--- src/rtl/vga_tim_ctrl.sv ---
// vga_tim_ctrl: video timing sequencer with shadow/active timing sets, frame-end commit.
// Define VGA_TIM_CTRL_VINT_EN to add the vint pulse and the frame_cnt counter.
module vga_tim_ctrl (
    input  logic        clk,
    input  logic        rst,
    input  logic        ctrl_en,
    input  logic        cfg_we,
    input  logic [1:0]  cfg_addr,
    input  logic [31:0] cfg_wdat,
    input  logic        cfg_commit,
    input  logic        h_done,
    input  logic        v_done,
    output logic        tg_rst,
    output logic        h_ena,
    output logic        v_ena,
    output logic [7:0]  h_tsync,
    output logic [7:0]  h_tgdel,
    output logic [15:0] h_tgate,
    output logic [15:0] h_tlen,
    output logic [7:0]  v_tsync,
    output logic [7:0]  v_tgdel,
    output logic [15:0] v_tgate,
    output logic [15:0] v_tlen,
    output logic        busy,
    output logic        pending,
    output logic        cfg_err
`ifdef VGA_TIM_CTRL_VINT_EN
    ,
    output logic        vint,
    output logic [15:0] frame_cnt
`endif
);
    typedef enum logic [1:0] {IDLE, LOAD, RUN, STOP} state_t;
    state_t state, state_nxt;
    logic [31:0] sh_h, sh_v;
    logic [15:0] sh_hlen, sh_vlen;
    logic act, fe, len_ok, apply;
    logic tg_rst_d, h_ena_d, v_ena_d, busy_d;

    assign act    = state == RUN || state == STOP;
    assign fe     = act & v_ena & v_done;
    assign len_ok = sh_hlen != 16'd0 && sh_vlen != 16'd0;
    assign apply  = state == LOAD || (fe && pending);

    always_comb begin
        state_nxt = state;
        case (state)
            IDLE:    if (ctrl_en && len_ok) state_nxt = LOAD;
            LOAD:    state_nxt = RUN;
            RUN:     if (!ctrl_en) state_nxt = STOP;
            STOP:    if (fe) state_nxt = IDLE; else if (ctrl_en) state_nxt = RUN;
            default: state_nxt = IDLE;
        endcase
    end

    always_comb begin
        tg_rst_d = !act;
        h_ena_d  = act;
        v_ena_d  = act & h_done;
        busy_d   = act;
    end

    always_ff @(posedge clk) begin
        if (rst) begin
            state   <= IDLE;
            tg_rst  <= 1'b1;
            h_ena   <= 1'b0;
            v_ena   <= 1'b0;
            busy    <= 1'b0;
            pending <= 1'b0;
            cfg_err <= 1'b0;
            sh_h    <= '0;
            sh_v    <= '0;
            sh_hlen <= '0;
            sh_vlen <= '0;
            {h_tsync, h_tgdel, h_tgate, h_tlen} <= '0;
            {v_tsync, v_tgdel, v_tgate, v_tlen} <= '0;
        end else begin
            state   <= state_nxt;
            tg_rst  <= tg_rst_d;
            h_ena   <= h_ena_d;
            v_ena   <= v_ena_d;
            busy    <= busy_d;
            if (cfg_we && cfg_addr == 2'd0) sh_h <= cfg_wdat;
            if (cfg_we && cfg_addr == 2'd1) sh_hlen <= cfg_wdat[15:0];
            if (cfg_we && cfg_addr == 2'd2) sh_v <= cfg_wdat;
            if (cfg_we && cfg_addr == 2'd3) sh_vlen <= cfg_wdat[15:0];
            if (apply) begin
                {h_tsync, h_tgdel, h_tgate} <= sh_h;
                {v_tsync, v_tgdel, v_tgate} <= sh_v;
                h_tlen <= sh_hlen;
                v_tlen <= sh_vlen;
            end
            // a commit landing on the applying frame end stays pending for the next one
            pending <= state == LOAD ? 1'b0 : (fe && pending) ? cfg_commit : pending | cfg_commit;
            cfg_err <= (state == IDLE && ctrl_en && !len_ok) | (cfg_err & !cfg_we);
        end
    end

`ifdef VGA_TIM_CTRL_VINT_EN
    always_ff @(posedge clk) begin
        if (rst) begin
            vint      <= 1'b0;
            frame_cnt <= '0;
        end else begin
            vint      <= fe;
            frame_cnt <= state == LOAD ? 16'd0 : frame_cnt + {15'd0, fe};
        end
    end
`endif
endmodule
--- config.mk ---
export PLATFORM = ihp-sg13g2
export DESIGN_NAME = vga_tim_ctrl
export DESIGN_NICKNAME = d
export VERILOG_FILES = /design/src/rtl/vga_tim_ctrl.sv
export SDC_FILE = /design/constraint.sdc
export NUM_CORES = 1
export LEC_CHECK = 0
export BUFFER_PORTS_ARGS = -buffer_cell sg13g2_buf_2
export CAP_MARGIN = 40
export CORE_MARGIN = 24
export CORE_UTILIZATION = 27
export CTS_CLUSTER_DIAMETER = 60
export CTS_CLUSTER_SIZE = 4
export DETAILED_ROUTE_END_ITERATION = 6
export PLACE_DENSITY = 0.46
export SLEW_MARGIN = 30
export SYNTH_ARGS = -nofsm -noshare
export SYNTH_HDL_FRONTEND = slang
export SYNTH_SLANG_ARGS = --single-unit
export TNS_END_PERCENT = 1
--- constraint.sdc ---
create_clock -name clk -period 1.7 [get_ports clk]
set_input_delay 0.255 -clock clk [delete_from_list [all_inputs] [get_ports clk]]
set_output_delay 0.255 -clock clk [all_outputs]
set_load 0.005 [all_outputs]
; After elaboration in Yosys (flattened, before gate mapping)
; Cells that the tools add are included.
[totals]
input_bits = 41
output_inout_bits = 102
word_cells = 59
regBits = 199
[op_classes]
mux = 6
n_bitwise = 6
n_reduce_logical = 20
n_eq_ne = 9
[op_table]
columns = operator, count
row1 = $reduce_bool A16 Y1, 2
row2 = $logic_and A1 B1 Y1, 9
row3 = $eq A2 B2 Y1 const B, 4
row4 = $mux W2, 4
row5 = $pmux W2 S4, 1
row6 = $and A1 B1 Y1, 4
row7 = $eq A2 B1 Y1 const B, 2
row8 = $logic_not A2 Y1, 2
row9 = $ne A2 B2 Y1 const B, 2
row10 = $logic_not A1 Y1, 3
row11 = $ne A3 B3 Y1 const B, 1
row12 = $reduce_and A3 Y1, 1
row13 = $logic_or A1 B1 Y1, 2
row14 = $or A1 B1 Y1, 2
row15 = $reduce_or A2 Y1, 1
row16 = $mux W1, 1

; Logic depth before layout (Yosys ltp)
; Gate-level depths: netlist of the first run.
[depth]
depth_word = 6
ltp_mapped = 7
ltp_nobuf = 4

; Least setup slack after synthesis of the first run
; No wires, ideal clock.
[synth_timing]
path_kind = input port to flip-flop
from = input port v_done
to = register v_tlen[11]
setup_slack_ns = 0.703
path_buffers = 3
setup_ns = 0.128
stages = 7
arrival_ns = 0.869
t_required_ns = 1.572
path_cell_list = and3_2 a21o_2 buf_8 buf_16 buf_16 nand2_2 a21oi_2
[synth_via]
elab_chain_len = 3
[synth_rtl]
columns = element, line_no
row1 = "start, declared", 12  ; input logic v_done,
row2 = $and A1 B1 Y1, 41  ; assign fe = act & v_ena & v_done;
row3 = $logic_and A1 B1 Y1, 43  ; assign apply = state == LOAD || (fe && pending);
row4 = $logic_or A1 B1 Y1, 43
row5 = "end signal, assigned", 92  ; v_tlen <= sh_vlen;
row6 = "end, declared", 23  ; output logic [15:0] v_tlen,
; No other way between the ends.
; A chain may end at the register's enable or synchronous reset.

; Worst setup path in the final report of the first run
[layout_timing]
from = register state[1]
to = register v_tsync[2]
[layout_via]
elab_chain_len = 6
elab_cells_between_ends = 8
cone_classes = 3 x eq/ne / 2 x bitwise / 3 x reduce/logical
[layout_rtl]
columns = element, line_no
row1 = "start, declared", 34  ; state_t state, state_nxt;
row2 = "start signal, assigned", 79  ; state <= state_nxt;
row3 = $eq A2 B2 Y1, 40  ; assign act = state == RUN || state == STOP;
row4 = $logic_or A1 B1 Y1, 40
row5 = $and A1 B1 Y1 (2 in a row), 41
row6 = $logic_and A1 B1 Y1, 43
row7 = $logic_or A1 B1 Y1 *, 43
row8 = "end signal, assigned", 90  ; {v_tsync, v_tgdel, v_tgate} <= sh_v;
row9 = "end, declared", 20  ; output logic [7:0] v_tsync,
; Every way passes the cells marked *; elsewhere a longest branch is shown, timed or not.

==> results of run 1 <==
## where the power goes
part	internal (mW)	switching, mW	total, mW
combinational	0.169	0.362	0.531
sequential	6.47	0.0426	6.51
clock	2.81	1.48	4.29
total	9.45	1.89	11.3
## cells by family (layout without fill, tap and decap cells)
family | Yosys count | after routing | share of synthesized area
compound gates | 197 | 197 | 0.124
simple gates | 419 | 419 | 0.203
buf+inv | 70 | 310 | 0.0705
flops | 199 | 199 | 0.602
other cells | 1 | 199 | 0.000448
## per-stage QoR
| step | utilization | power (mW) |
|---|---|---|
| 2_1_floorplan | - | 6.98 |
| 3_3_place_gp | 0.316 | 7.11 |
| 3_5_place_dp | 0.316 | 7.11 |
| 4_1_cts | 0.342 | 11.4 |
| 5_1_grt | 0.342 | 11.7 |
| 6_report | 0.342 | 11.3 |
## flip-flops by register name, indices dropped and copies added (netlist names)
name	count
sh_h	32
sh_v	32
h_tgate	16
h_tlen	16
sh_hlen	16
sh_vlen	16
v_tgate	16
v_tlen	16
h_tgdel	8
h_tsync	8
v_tgdel	8
v_tsync	8
state	2
busy	1
cfg_err	1
pending	1
tg_rst	1
v_ena	1
## cells in the mapped netlist, drive strengths merged (2+ instances only)
master,n
nor2,3
and2,2
nand3b,2
nor2b,5
nor4,8
inv,2
nand4,2
or2,3
dfrbpq,199
buf,68
and3,2
nand3,2
nor3,2
a21oi,195
nand2,387
## cell type report
class	count	area, sq um	share of cell area
inverters	2	10.9	0.000538
clock inverters	7	38.1	0.00188
flip-flops and latches	199	9750	0.482
multi-input cells	616	5300	0.262
clock buffers	49	1500	0.0743
tie cells	199	1440	0.0713
repair buffers	252	2200	0.109
## worst max-delay path, cell delays in order (launching register included)
cell      delay (ns)
dfrbpq_1        0.19
and3_2          0.12
a21oi_1         0.30
buf_2           0.21
buf_1           0.18
nand2_1         0.11
a21oi_2         0.06
## layer usage
metal / GRT usage / share of wire / vias up
Metal1: - / - / 3720
Metal2: 0.139 / 0.53 / 2944
Metal3: 0.0963 / 0.46 / 54
Metal4: 0.00141 / 0.010 / 4
Metal5: 0 / 0.00027 / -
## worst paths after layout
check | from | to | slack [ns]
worst max register to register | state[1] | v_tsync[2] | 0.40
worst min-delay path | cfg_wdat[30] | sh_h[30] | 0.05
worst min register to register | h_tsync[6] | h_tsync[6] | 0.29
worst max-delay path | state[1] | v_tsync[2] | 0.40
==> results.py, run 1 <==
metrics = {
    "route": {
        "routedWlPerCell_microns": 28.3,
        "routed_via_density": 5.08,
        "drtPass1Iterations": 4,
        "vias": 6722,
        "drt-metal2-wl_microns": 20000,
        "antenna_left": 0,
        "remaining_drc_errors": 0,
        "drt-initial-drc-count": 231,
        "totalWireLength_microns": 37400,
        "dr_wl_metal4_microns": 384,
        "metal3_length_microns": 17100,
    },
    "timing": {
        "rsz0062_at_grt": "no",
        "finalClockSkew_ns": 0.00488,
        "worst_slew_pin_slew_ns": 0.358,
        "period_share": 0.766,
        "holdWs_ns": 0.0544,
        "min_period_ns": 1.30,
        "fin_ws_ns": 0.397,
        "tns_ns": 0,
        "slew_viol_final": 0,
        "hold_viol": 0,
        "slew_headroom": 0.857,
        "drv_fanout": 1,
        "fmax_ghz": 0.768,
        "finalSetupViolCount": 0,
    },
    "outcome": {
        "outcome": "complete, but fails checks",
        "violations": "fanout limit",
    },
    "yosys": {
        "netlist_area_sq_mm": 0.0162,
        "synth_cell_types": 28,
        "ys_seq_area_frac": 0.602,
        "synthFlopType": "dfrbpq_1",
        "yosys_warnings": 1,
        "synth.area.top_cells": "dfrbpq_1 (60%), nand2_1 (16%), a21oi_1 (8.6%)",
        "syn_inst": 886,
        "synth.top_cell.area_share": 0.602,
        "avgSynthCellArea_sq_um": 18.3,
        "ys_ff_latch": 199,
        "post-synth-top-area-cell": "dfrbpq_1",
    },
    "place": {
        "portBuffers": 142,
        "pre_cts_slack_ns": 0.254,
        "place_area_sq_mm": 0.0187,
        "gp_congestion": 0.527,
        "dp_hpwl_microns": 29700,
        "dp.cells": 1267,
    },
    "setup_path": {
        "worst-setup-path-type": "reg2reg",
        "worstPathArrival_ns": 1.55,
        "reg2reg_depth": 6,
        "cp_max_fo": 8,
        "critical_path_required_ns": 1.95,
        "cp-start-kind": "register",
        "critPathCaptureType": "register",
    },
    "finish": {
        "final_nets": 1360,
        "areaGrowthSynthToFinish_pct": 25.0,
        "fin_cells": 1324,
        "final_cell_mix": "nand2_1 (346), dfrbpq_1 (199), tiehi (199)",
        "final_common_cell": "nand2_1",
        "fillers": 3915,
        "design_area_sq_mm": 0.0202,
        "drive_gt1_frac": 0.224,
        "diodes": 0,
    },
    "grt": {
        "grt_pass1_wl_microns": 54600,
        "grt_max_degree": 17,
        "groute.usage.overall": 0.0581,
        "antenna_found_initial": 0,
        "overflow": 0,
        "grt_pass1_vias": 7319,
    },
    "cts": {
        "postCtsSetupRepairBufs": 0,
        "cts_max_path_buffers": 3,
        "clk_pin_slew_ns": 0.03,
        "cts_tree": "built",
        "h-tree-depth": 5,
        "numClockSinks": 199,
        "numCtsBuffers": 49,
        "hold_buffers": 1,
        "clock_latency_ns": 0.38,
        "root_buffer": "buf_8",
        "cts_resized": 0,
    },
    "floorplan": {
        "die_y_microns": 293,
        "die_area_sq_mm": 0.0858,
        "io_pins": 143,
        "nWellTaps": 0,
        "start_util": 0.273,
        "chipWidth_microns": 293,
        "core_area_sq_mm": 0.0592,
        "num_rows": 64,
    },
    "pwr": {
        "vdd_drop_max_mv": 32.2,
        "p_leak_nw": 2510,
        "p_per_area_mw_per_mm2": 560,
    },
    "hold_path": {
        "min_path_type": "in2reg",
        "hold_depth": 3,
    },
    "run": {
        "drv_cap": 0,
    },
}
Power figures use the tool's default switching activity.
==> run 2: changes to the inputs <==
- ABC_AREA: unset -> 1
- clock period: 1.7 -> 1.2 ns (I/O delays scaled with it)
==> run 2 against run 1 <==
The flow still finishes with violations (fanout limit). Worst hold slack got worse by 0.027 ns. Via count fell by 2.0%. Critical path depth rose by 3. Non-clock buffer count rose by 43.
==> results.py, run 2 <==
metrics = {
    "place": {
        "pre_cts_slack_ns": -0.0803,
        "dp.cells": 1239,
        "portBuffers": 142,
        "place_area_sq_mm": 0.0190,
        "gp_congestion": 0.512,
        "dp_hpwl_microns": 26400,
    },
    "timing": {
        "hold_viol": 0,
        "finalSetupViolCount": 0,
        "slew_viol_final": 0,
        "fmax_ghz": 0.910,
        "worst_slew_pin_slew_ns": 0.205,
        "finalClockSkew_ns": 0.00622,
        "drv_fanout": 1,
        "slew_headroom": 0.918,
        "min_period_ns": 1.10,
        "rsz0062_at_grt": "yes",
        "tns_ns": 0,
        "fin_ws_ns": 0.101,
        "period_share": 0.916,
    },
    "route": {
        "antenna_left": 0,
        "routedWlPerCell_microns": 25.6,
        "remaining_drc_errors": 0,
        "routed_via_density": 5.02,
        "drtPass1Iterations": 4,
        "totalWireLength_microns": 33500,
        "drt-initial-drc-count": 211,
        "vias": 6588,
    },
    "pwr": {
        "p_per_area_mw_per_mm2": 883,
        "p_leak_nw": 2410,
        "vdd_drop_max_mv": 8.04,
    },
    "finish": {
        "design_area_sq_mm": 0.0208,
        "final_cell_mix": "tiehi (199), dfrbpq_1 (198), o21ai_1 (195)",
        "drive_gt1_frac": 0.255,
        "top_regs": "sh_h: 32 flops, sh_v: 32 flops",
        "diodes": 0,
        "final_common_cell": "tiehi",
        "fin_cells": 1312,
        "final_nets": 1348,
        "post-route-util": 0.360,
        "areaGrowthSynthToFinish_pct": 30.6,
    },
    "cts": {
        "root_buffer": "buf_8",
        "h-tree-depth": 5,
        "cts_tree": "built",
        "clock_latency_ns": 0.37,
        "numClockSinks": 199,
        "cts_max_path_buffers": 3,
        "numCtsBuffers": 49,
        "clk_pin_slew_ns": 0.03,
    },
    "grt": {
        "grt_pass1_wl_microns": 50300,
        "grt_pass1_vias": 7143,
        "groute.usage.overall": 0.0526,
        "overflow": 0,
        "grt_max_degree": 17,
        "antenna_found_initial": 0,
    },
    "setup_path": {
        "critPathCaptureType": "register",
        "r2r-start": "state[0]",
        "rr_endpoint": "h_tgdel[0]",
        "cp_max_fo": 8,
        "reg2reg_depth": 9,
        "worst-setup-path-type": "reg2reg",
        "critical_path_required_ns": 1.45,
        "worstPathArrival_ns": 1.35,
        "cp-start-kind": "register",
        "ff2ff_setup_slack_ns": 0.10,
    },
    "yosys": {
        "synth_cell_types": 21,
        "syn_inst": 828,
        "post-synth-top-area-cell": "dfrbpq_1",
        "ys_seq_area_frac": 0.612,
        "synth.top_cell.area_share": 0.612,
        "yosysMostFrequentCell": "dfrbpq_1",
        "avgSynthCellArea_sq_um": 19.2,
        "synth.area.top_cells": "dfrbpq_1 (61%), o21ai_1 (11%), a21oi_2 (7.7%)",
        "synth_common_cells": "dfrbpq_1 (199), o21ai_1 (195), inv_1 (119), a21oi_1 (110), a21oi_2 (84)",
        "synthFlopType": "dfrbpq_1",
        "ys_ff_latch": 199,
        "netlist_area_sq_mm": 0.0159,
        "yosys_warnings": 1,
    },
    "floorplan": {
        "core_area_sq_mm": 0.0577,
        "die_area_sq_mm": 0.0846,
        "nWellTaps": 0,
        "num_rows": 63,
        "start_util": 0.276,
        "die_y_microns": 291,
        "io_pins": 143,
        "chipWidth_microns": 291,
    },
    "hold_path": {
        "min_path_type": "in2reg",
        "hold_start": "cfg_wdat[5]",
        "hold_depth": 3,
        "hold_path_end": "sh_h[5]",
    },
    "outcome": {
        "outcome": "complete, but fails checks",
        "violations": "fanout limit",
    },
    "run": {
        "drv_cap": 0,
    },
}
==> run 2: changes by cell type after synthesis, moves of 3 or more <==
| cell | delta |
|---|---|
| buf_1 | -5 |
| a21oi_1 | -44 |
| or2_1 | -3 |
| o21ai_1 | +194 |
| nand2_1 | -329 |
| inv_1 | +117 |
| nor2_1 | +23 |
| nor4_1 | -8 |
| a21oi_2 | +43 |
| nand2_2 | -41 |
| buf_2 | +10 |
| buf_4 | -8 |
==> run 2: kinds of logic (layout without fill, tap and decap cells) <==
family,count (synthesis),after routing,synth area share
buffers and inverters,185,471,0.110
AND/OR/NAND/NOR,54,54,0.0272
AO/OA/AOI/OAI,389,389,0.250
other,1,199,0.000456
flip-flops,199,199,0.612
==> run 2: cell type report <==
cell class / count / area [sq um]
sequential: 199 / 9750
clock buffer: 49 / 1500
clock inverter: 7 / 38.1
multi-input combinational: 443 / 4420
inverter: 120 / 655
tie: 199 / 1440
fill: 3771 / 36900
timing repair buffer: 295 / 2980
==> run 2: metrics by stage <==
step                hold slack (ns)  total power, mW
CTS                        0.000105             18.6
global placement              0.281             12.3
floorplan                     0.269             11.6
finish                       0.0279             18.4
detailed placement            0.282             12.4
global route                0.00298             19.1
==> run 2: how the worst max path moves through the flow <==
stage | to | depth (start not counted) | from | slack (ns)
global placement | v_tlen[9] | 9 | v_done | 0.03
finish | h_tgdel[0] | 9 | state[0] | 0.10
global route | v_tlen[8] | 9 | state[1] | -0.009
floorplan | h_tgate[0] | 8 | v_ena | 0.26
CTS | v_tlen[8] | 9 | state[0] | 0.009
detailed placement | v_tlen[8] | 10 | v_done | -0.08
==> run 2: per-layer routing <==
layer | wire length (microns) | part of all wire | global-route usage | vias to the layer above
Metal1 | - | - | - | 3709
Metal2 | 18500 | 0.55 | 0.127 | 2871
Metal3 | 15000 | 0.45 | 0.0874 | 8
Metal4 | 13 | 0.00039 | 0 | 0
Metal5 | 0 | 0 | 0 | -
==> run 2: what timing repair did <==
item                                    in CTS  in global routing
setup buffers                                1                  0
gates resized for setup                      1                 11
endpoints found under the setup margin       6                 49
endpoints found under the hold margin       16                  3
hold buffers                                13                  3
==> run 2: where the power goes <==
group	internal (mW)	switching (mW)	total, mW
combinational	0.970	1.14	2.11
sequential	9.92	0.250	10.2
clock	3.98	2.11	6.09
==> run 2: critical path, stage by stage, from the launching register on <==
cell and delay (ns):
dfrbpq_1 0.19, inv_2 0.06, nor2_2 0.04, nand2b_2 0.16, buf_2 0.11, buf_8 0.08
buf_16 0.08, buf_8 0.08, buf_1 0.09, a21oi_2 0.07
==> run 3: changes to the inputs <==
- CELL_PAD_IN_SITES_DETAIL_PLACEMENT: unset -> 0
- CELL_PAD_IN_SITES_GLOBAL_PLACEMENT: unset -> 1
- CORE_MARGIN: 24 -> unset
- PLACE_DENSITY: 0.46 -> 0.54
==> run 3 against run 2 <==
The run still ends with fanout limit unresolved. Utilization about the same. Combinational power is 2% higher. Critical path depth did not move. Die area shrank 8.7%. Sequential share of layout area hardly changed. Clock skew increased by 0.0015 ns.
==> results.py, run 3 (same netlist as run 2, synthesis figures left out) <==
metrics = {
    "outcome": {
        "outcome": "complete, but fails checks",
        "violations": "fanout limit",
    },
    "hold_path": {
        "min_path_type": "in2reg",
    },
    "cts": {
        "root_buffer": "buf_8",
        "clock_latency_ns": 0.38,
        "cts_tree": "built",
        "h-tree-depth": 5,
        "clk_pin_slew_ns": 0.03,
        "numCtsBuffers": 49,
        "cts_max_path_buffers": 3,
        "numClockSinks": 199,
    },
    "route": {
        "dr_wl_metal4_microns": 13,
        "drt-metal2-wl_microns": 17600,
        "routed_via_density": 5.08,
        "vias": 6580,
        "antenna_left": 0,
        "drt-initial-drc-count": 215,
        "drtPass1Iterations": 4,
        "remaining_drc_errors": 0,
        "routedWlPerCell_microns": 25.1,
        "metal3_length_microns": 14900,
        "totalWireLength_microns": 32500,
    },
    "place": {
        "gp_congestion": 0.491,
        "dp_hpwl_microns": 25500,
        "portBuffers": 142,
        "dp.cells": 1224,
        "place_area_sq_mm": 0.0190,
    },
    "floorplan": {
        "die_area_sq_mm": 0.0772,
        "die_y_microns": 278,
        "core_area_sq_mm": 0.0577,
        "num_rows": 63,
        "io_pins": 143,
        "nWellTaps": 0,
        "chipWidth_microns": 278,
        "start_util": 0.276,
    },
    "timing": {
        "hold_viol": 0,
        "min_period_ns": 1.13,
        "finalClockSkew_ns": 0.00767,
        "period_share": 0.941,
        "fmax_ghz": 0.885,
        "rsz0062_at_grt": "yes",
        "worst_slew_pin_slew_ns": 0.287,
        "finalSetupViolCount": 0,
        "holdWs_ns": 0.0290,
        "tns_ns": 0,
        "slew_viol_final": 0,
        "drv_fanout": 1,
        "slew_headroom": 0.886,
    },
    "setup_path": {
        "critPathCaptureType": "register",
        "worstPathArrival_ns": 1.38,
        "critical_path_required_ns": 1.45,
        "worst-setup-path-type": "reg2reg",
        "cp_max_fo": 7,
        "cp-start-kind": "register",
    },
    "finish": {
        "top_regs": "sh_h: 32 flops, sh_v: 32 flops",
        "diodes": 0,
        "final_common_cell": "tiehi",
        "fin_cells": 1296,
        "drive_gt1_frac": 0.262,
        "final_nets": 1332,
        "design_area_sq_mm": 0.0208,
        "final_cell_mix": "tiehi (199), dfrbpq_1 (198), o21ai_1 (195)",
        "areaGrowthSynthToFinish_pct": 30.8,
    },
    "grt": {
        "grt_max_degree": 17,
        "overflow": 0,
        "antenna_found_initial": 0,
        "grt_pass1_wl_microns": 49400,
        "groute.usage.overall": 0.0561,
        "grt_pass1_vias": 7184,
    },
    "pwr": {
        "p_leak_nw": 2420,
        "vdd_drop_max_mv": 6.45,
        "p_per_area_mw_per_mm2": 885,
    },
    "run": {
        "drv_cap": 0,
    },
}
## run 3: routing by layer
layer | global-route usage | share of wire
Metal5 | 0 | 0
Metal4 | 0 | 0.00040
Metal3 | 0.0951 | 0.46
Metal2 | 0.133 | 0.54
## run 3: critical path: stages, from the launching register on
cell and delay (ns):
dfrbpq_1 0.20, inv_2 0.05, nor2_1 0.12, nand2b_2 0.14
buf_2 0.10, buf_8 0.09, buf_8 0.08, buf_2 0.10
o21ai_1 0.08, a21oi_2 0.06
## run 3: final timing paths
| kind | depth (start not counted) | end | from | slack [ns] |
|---|---|---|---|---|
| setup / recovery | 9 | h_tgdel[7] | state[0] | 0.07 |
| hold / removal | 3 | sh_h[18] | cfg_wdat[18] | 0.03 |
| setup reg to reg | 9 | h_tgdel[7] | state[0] | 0.07 |
| hold reg to reg | 2 | h_tgate[10] | sh_h[10] | 0.29 |
## run 3: power breakdown
part | total (mW) | switching (mW) | internal (mW)
registers | 10.2 | 0.259 | 9.92
clock network | 6.08 | 2.11 | 3.98
logic | 2.16 | 1.12 | 1.05
## run 3: stage by stage
step	worst slack [ns]	util	total power [mW]
detailed placement	-0.0287	0.329	12.4
global placement	-0.0107	0.329	12.4
floorplan	0.263	-	11.6
CTS	0.00748	0.359	18.6
finish	0.0704	0.361	18.4
global route	-0.0215	0.361	19.2
## run 3: timing repair
item                       4_1_cts  5_1_grt
hold endpoints to repair        17        1
resized for setup                1        7
setup endpoints to repair        5       72
setup buffers                    1        2
hold buffers                    12        1
## run 3: cell type report
| cell class | count | area [sq um] |
|---|---|---|
| sequential | 199 | 9750 |
| inverter | 120 | 655 |
| multi-input combinational | 443 | 4420 |
| tie | 199 | 1440 |
| timing repair buffer | 279 | 3010 |
| fill | 3722 | 36900 |
| clock buffer | 49 | 1500 |
| clock inverter | 7 | 38.1 |
